`config.mk`:
```
export PLATFORM = asap7
export DESIGN_NAME = mult_seq_ctrl_flat
export DESIGN_NICKNAME = d
export VERILOG_FILES = /design/src/rtl/mult_seq_ctrl_if.sv /design/src/rtl/mult_seq_ctrl.sv /design/src/flat_wrapper.sv
export SDC_FILE = /design/constraint.sdc
export NUM_CORES = 1
export LEC_CHECK = 0
export BUFFER_PORTS_ARGS = -buffer_cell BUFx2_ASAP7_75t_R
export CORE_ASPECT_RATIO = 1.25
export CORE_UTILIZATION = 35
export CORNER = TC
export CTS_BUF_LIST = BUFx16f_ASAP7_75t_R
export DETAILED_ROUTE_END_ITERATION = 10
export PLACE_DENSITY_LB_ADDON = 0.2
export SKIP_LAST_GASP = 1
export SLEW_MARGIN = 0
export SYNTH_ARGS = -nofsm -noshare
export SYNTH_HDL_FRONTEND = slang
export SYNTH_SLANG_ARGS = --single-unit
```
`constraint.sdc`:
```
# times in ps, capacitances in fF
create_clock -name clk -period 207 [get_ports clk]
set_clock_uncertainty 20 [all_clocks]
set_input_delay 62.1 -clock clk [delete_from_list [all_inputs] [get_ports clk]]
set_output_delay 62.1 -clock clk [all_outputs]
set_load 1 [all_outputs]
```
`src/rtl/mult_seq_ctrl_if.sv`:
```
// mult_seq_ctrl_if: switch/button inputs, adder/subtractor hookup and product outputs of the multiplier sequencer.
interface mult_seq_ctrl_if #(parameter int N = 8);
    logic         run;
    logic         clear_a_load_b;
    logic [N-1:0] sw;
    logic [N-1:0] addsub_a;
    logic [N-1:0] addsub_b;
    logic         addsub_fn;
    logic [N:0]   addsub_s;
    logic [N-1:0] aval;
    logic [N-1:0] bval;
    logic         x;
    logic         done;

    modport slave (
        input  run, clear_a_load_b, sw, addsub_s,
        output addsub_a, addsub_b, addsub_fn, aval, bval, x, done
    );

    modport master (
        output run, clear_a_load_b, sw, addsub_s,
        input  addsub_a, addsub_b, addsub_fn, aval, bval, x, done
    );
endinterface

```
`src/rtl/mult_seq_ctrl.sv`:
```
// mult_seq_ctrl: add/shift sequencer for an NxN signed multiplier; {A,B} holds the 2N-bit product.
module mult_seq_ctrl #(parameter int N = 8) (
    input logic clk,
    input logic rst,
    mult_seq_ctrl_if.slave bus
);
    typedef enum logic [1:0] {IDLE, ADD, SHIFT, DONE} state_t;

    state_t               state;
    logic [N-1:0]         a, b, m;
    logic                 x, done;
    logic [$clog2(N)-1:0] cnt;

    // The multiplier's sign bit carries negative weight, so the last step subtracts.
    assign bus.addsub_fn = (state == ADD) && (cnt == N-1);
    assign bus.addsub_a  = a;
    assign bus.addsub_b  = m;
    assign bus.aval      = a;
    assign bus.bval      = b;
    assign bus.x         = x;
    assign bus.done      = done;

    always_ff @(posedge clk) begin
        if (rst) begin
            state <= IDLE;
            a     <= '0;
            b     <= '0;
            m     <= '0;
            x     <= 1'b0;
            cnt   <= '0;
            done  <= 1'b0;
        end else begin
            case (state)
                IDLE: begin
                    if (bus.clear_a_load_b) begin
                        a <= '0;
                        x <= 1'b0;
                        b <= bus.sw;
                    end else if (bus.run) begin
                        m     <= bus.sw;
                        a     <= '0;
                        x     <= 1'b0;
                        cnt   <= '0;
                        state <= ADD;
                    end
                end
                ADD: begin
                    if (b[0])
                        {x, a} <= bus.addsub_s;
                    state <= SHIFT;
                end
                SHIFT: begin
                    a <= {x, a[N-1:1]};
                    b <= {a[0], b[N-1:1]};
                    if (cnt == N-1) begin
                        state <= DONE;
                        done  <= 1'b1;
                    end else begin
                        cnt   <= cnt + 1'b1;
                        state <= ADD;
                    end
                end
                default: begin
                    if (!bus.run) begin
                        state <= IDLE;
                        done  <= 1'b0;
                    end
                end
            endcase
        end
    end
endmodule

```
`src/flat_wrapper.sv`:
```
// flat-port wrapper written by rule: the top's interface ports become plain ports
module mult_seq_ctrl_flat 
#(parameter int N = 8)
  (clk, rst, bus_run, bus_clear_a_load_b, bus_sw, bus_addsub_s, bus_addsub_a, bus_addsub_b, bus_addsub_fn, bus_aval, bus_bval, bus_x, bus_done);
  mult_seq_ctrl_if #(.N(N)) bus_i ();
  input logic clk;
  input logic rst;
  input wire logic [$bits(bus_i.run)-1:0] bus_run;
  input wire logic [$bits(bus_i.clear_a_load_b)-1:0] bus_clear_a_load_b;
  input wire logic [$bits(bus_i.sw)-1:0] bus_sw;
  input wire logic [$bits(bus_i.addsub_s)-1:0] bus_addsub_s;
  output wire logic [$bits(bus_i.addsub_a)-1:0] bus_addsub_a;
  output wire logic [$bits(bus_i.addsub_b)-1:0] bus_addsub_b;
  output wire logic [$bits(bus_i.addsub_fn)-1:0] bus_addsub_fn;
  output wire logic [$bits(bus_i.aval)-1:0] bus_aval;
  output wire logic [$bits(bus_i.bval)-1:0] bus_bval;
  output wire logic [$bits(bus_i.x)-1:0] bus_x;
  output wire logic [$bits(bus_i.done)-1:0] bus_done;
  assign bus_i.run = bus_run;
  assign bus_i.clear_a_load_b = bus_clear_a_load_b;
  assign bus_i.sw = bus_sw;
  assign bus_i.addsub_s = bus_addsub_s;
  assign bus_addsub_a = bus_i.addsub_a;
  assign bus_addsub_b = bus_i.addsub_b;
  assign bus_addsub_fn = bus_i.addsub_fn;
  assign bus_aval = bus_i.aval;
  assign bus_bval = bus_i.bval;
  assign bus_x = bus_i.x;
  assign bus_done = bus_i.done;
  mult_seq_ctrl #(.N(N)) u_core (.clk(clk), .rst(rst), .bus(bus_i));
endmodule
```
# Yosys cells after proc, flatten, opt, wreduce, memory -nomap -nowiden
# Cells that the tools add are included.
[word_totals] latch_bits=0 out_inout_bits=35 elab_cells=57 mem_bits_rw=0 memories=0 regBits=31 mem_bits_ro=0
[op_classes] n_addsub=1 multipliers=0 n_div=0 n_bitwise=2 reduce_logical=13 order_cmp=0 eq_ne=12 muxes=22 shifts=0
[ops] cell="$mux 8" count=4
[ops] cell="$pmux 8 s3" count=1
[ops] cell="$pmux 8 s2" count=1
[ops] cell="$reduce_and 3->1" count=5
[ops] cell="$mux 3" count=3
[ops] cell="$mux 2" count=4
[ops] cell="$ne 2x2->1 const B" count=4
[ops] cell="$ne 2x1->1 const B" count=3
[ops] cell="$pmux 2 s3" count=1
[ops] cell="$pmux 3 s2" count=1
[ops] cell="$mux 1" count=5
[ops] cell="$ne 4x1->1 const B" count=1
[ops] cell="$pmux 1 s2" count=2
[ops] cell="$reduce_and 4->1" count=1
[ops] cell="$reduce_bool 2->1" count=2
[ops] cell="$add 3x1->3 const B" count=1
[ops] cell="$eq 3x3->1 const B" count=1
[ops] cell="$ne 3x3->1 const B" count=1
[ops] cell="$reduce_bool 3->1" count=1
[ops] cell="$eq 2x1->1 const B" count=1
[ops] cell="$eq 2x2->1 const B" count=1
[ops] cell="$logic_not 2->1" count=1
[ops] cell="$not 1->1" count=2
[ops] cell="$reduce_and 2->1" count=1
[ops] cell="other kinds (2)" count=2

# Logic depth before layout (Yosys ltp)
[depth] depth_word=4 mapped_depth=6

# Least setup slack after synthesis
# Ideal clock, no wire load.
[synth_timing] path_kind="flip-flop to output port" from="register u_core.state[1]" to="output bus_addsub_fn" setup_slack_ps=-23.7 required_time_ps=124.9 stages_incl_launch_ff=4 t_arrival_ps=148.6 n_path_buf=1 path_cell_list="DFFHQNx1 > BUFx2 > NAND2x1 > NOR2x1"
[synth_via] elab_chain_cells=2
[synth_lines] item="start, declared" line="mult_seq_ctrl.sv:9" source="state_t state;"
[synth_lines] item="start signal, assigned" line="mult_seq_ctrl.sv:25" source="state <= IDLE;"
[synth_lines] item="start signal, assigned" line="mult_seq_ctrl.sv:44" source="state <= ADD;"
[synth_lines] item="start signal, assigned" line="mult_seq_ctrl.sv:50" source="state <= SHIFT;"
[synth_lines] item="$eq 2x1->1" line="mult_seq_ctrl.sv:15" source="assign bus.addsub_fn = (state == ADD) && (cnt == N-1);"
[synth_lines] item="$logic_and 1x1->1" line="mult_seq_ctrl.sv:15"
[synth_lines] item="end, declared" line="flat_wrapper.sv:14" source="output wire logic [$bits(bus_i.addsub_fn)-1:0] bus_addsub_fn;"
# No other way between the ends.

# Final worst setup path
# Ends and elaborated chain as after synthesis.

==> out/metrics.csv <==
stage,metric,value,unit
setup_path,CP bufs+invs,2,
finish,# fillers,395,
die,DIE WIDTH,9.43,um
synth,fraction of registers with async set/reset,0,%
die,Rows,34,
setup_path,max incr delay on CP,56,ps
placed_design,DP HPWL,404,um
sta,minimum clock period,244,ps
synth,sequential share of the synthesized area,37.4,%
synth,adder-cell share of the synthesized area,0,%
die,area of the die,107,um^2
setup_path,crit start category,flip-flop,
setup_path,Reg2Reg Setup Slack,-28,ps
route,DR top layer,M5,
setup_path,Worst EP required,125,ps
synth,syn avg cell area,0.121,um^2
grt,first-pass GRT wire length,959,um
cts,Clock Sinks,31,
synth,Synth area leaders,"DFFHQNx1 (37%), OA211x2 (9.7%), INVx1 (6.9%)",
synth,cells after synthesis,200,
job,Max Cap Viol,0,
sta,Final Cycle Share,118,%
route,DR WL M4,57,um
setup_path,Worst setup EP type,output port,
grt,Overflow after GRT,0,
sta,unrepaired setup endpoints after global routing,true,
route,1st-iter DRT viols,38,
setup_path,crit path max fanout,2,
cts,Root Buffer,BUFx16f,
route,M3 wire length,286,um
setup_path,crit path DAT,162,ps
route,DR DRC count,0,
route,DR vias/cell,5.64,
hold_path,Hold Path Stages,4,
run_status,status,finished with violations,
route,vias,2127,
run_status,violated checks,setup timing,
sta,endpoints failing setup,56,
sta,Fin Hold WS,41.9,ps
setup_path,Crit path max-delay family,flip-flops,
placed_design,GP Congestion,0.522,
synth,Synth Flop Type,DFFHQNx1,
synth,post-synth cell types,27,
route,drt pass-1 iters,4,
sta,worst slew pin tran,44.8,ps
synth,Simple-Gate Fraction of Synth Area,20.0,%
cts,CTS H-tree depth,2,
sta,fmax,4.11,GHz
finish,share of layout cells above drive strength 1,58.3,%
synth,Synthesized Nets,221,
finish,# nets final,329,
cts,cts hold-fix bufs,0,
sta,final worst setup slack,-36.6,ps
synth,post-synthesis xor/xnor area fraction,0.663,%
sta,Final Hold Viols,0,
setup_path,crit-path cells,"BUFx6f, NAND2x2, NOR2x1, BUFx3",
synth,Synth area leader,DFFHQNx1,
finish,Ant. Diodes,0,
synth,largest family of logic cells by synthesized area,compound AO/OA/AOI/OAI gates,
power,PD cells,15800,nW/um^2
finish,fin util,55.8,%
route,WL final,607,um
grt,largest net degree at the start of global routing,21,
synth,register bit total from synthesis,31,
cts,CTS max path bufs,2,
power,Tot Pwr,600,uW
die,Starting Density,35.6,%
cts,CTS tree,built,
cts,TritonCTS Buffers,5,
cts,Clock Latency Late Sink,40,ps
sta,slew margin rel.,86.0,%
synth,Synth Warn #,1,
synth,share of the synthesized area in the top cell type,37.4,%
route,wire length on M2,234,um
route,Detail Route Antenna Nets,0,
power,Worst VDD drop,4.92,mV
die,core footprint,67.9,um^2
synth,Synth Cell Area,24.2,um^2
placed_design,Placed Cells,329,
setup_path,R2R cell count,5,
setup_path,"slowest stage cell, crit path",DFFHQNx1,
die,Top Ports,56,
hold_path,hold crit path type,in2reg,
placed_design,I/O Buffers,55,
route,routed len/inst,1.61,um
grt,vias in the first global route,2106,
finish,P&R area growth vs syn,56.8,%
power,LEAKAGE,40.2,nW
grt,gr usage total,7.24,%
cts,"CTS clk-pin slew, worst paths",10,ps
setup_path,critical path class,reg2out,
synth,most common cell in the netlist,INVx1,
synth,compound-cell area share of the yosys netlist,27.3,%
setup_path,WP depth,4,
synth,Post-synth top cells,"INVx1 (38), DFFHQNx1 (31), OA211x2 (20)",
sta,Slew Limit Fails,0,
die,Chip Height,11.3,um
finish,Finished Layout Cells,377,
-- placed cells by master (no fill, tap or decap), types with 9 or more instances in the layout --
cell type  count
OR2x2          9
OR3x1         13
AND3x1        10
BUFx2         27
BUFx6f        14
NAND2x1        9
BUFx3         77
OA211x2       20
INVx1         37
DFFHQNx1      31
AO21x1        11
-- per-stage QoR --
| stage | worst slack [ps] | setup TNS (ps) | cell area, um^2 |
|---|---|---|---|
| 2_1_floorplan | -23.7 | -491 | 24.4 |
| 3_3_place_gp | -38.9 | -828 | 31.2 |
| 3_5_place_dp | -37.7 | -822 | 31.2 |
| 4_1_cts | -37.0 | -865 | 37.1 |
| 5_1_grt | -43.3 | -1187 | 37.9 |
| 6_report | -36.6 | -868 | 37.9 |
-- logic make-up (layout without fill, tap and decap cells) --
kind of cell              count (synthesis)  after routing
DFF                                      31             31
buffers and inverters                    62            168
AOI/OAI and AO/OA                        53             54
and+or+nand+nor                          53             55
xor gates and xnor gates                  1              1
-- where the power goes --
group          switching (mW)  internal, mW
Clock                  0.0821         0.170
Sequential            0.00656         0.197
Combinational          0.0601        0.0847
Total                   0.149         0.451
-- layout make-up --
class	instances	area (um^2)	area share, %
clock buffer	5	1.60	4.23
clock inverter	3	0.175	0.462
inverter	41	1.88	4.96
multi-input combinational	110	12.4	32.6
sequential	31	9.04	23.8
tap	68	1.98	5.23
timing repair buffer	119	10.9	28.7
-- tightest hold or removal path: stages --
cell and delay [ps]:
BUFx2 15, INVx1 6, OA222x2 21, AOI211x1 9
-- registers in the layout, indices dropped and copies added (netlist names) --
register and count:
u_core.cnt 3, u_core.bus.addsub_b 8, u_core.state 2, u_core.bus.done 1
u_core.bus.addsub_a 8, u_core.bus.bval 8, u_core.bus.x 1
-- worst paths after layout --
check | start | to
max | u_core.state[1] | bus_addsub_fn
min | bus_addsub_s[3] | u_core.bus.addsub_a[3]
max reg2reg | u_core.state[0] | u_core.bus.addsub_b[7]
min reg2reg | u_core.bus.addsub_a[7] | u_core.bus.addsub_a[7]
-- metal layers --
| layer | vias to the layer above | global-route usage [%] |
|---|---|---|
| M2 | 1092 | 15.4 |
| M6 | 0 | 0 |
| M5 | 0 | 2.82 |
| M7 | - | 0 |
| M3 | 117 | 14.1 |
| M1 | 889 | - |
| M4 | 29 | 3.07 |
-- repair_timing --
item	4_1_cts	5_1_grt
pin swaps	15	11
resized for setup	41	7
setup endpoints to repair	56	60
gates cloned	4	0
setup buffers	30	7
No activity file was read; power rests on OpenSTA's default activity.
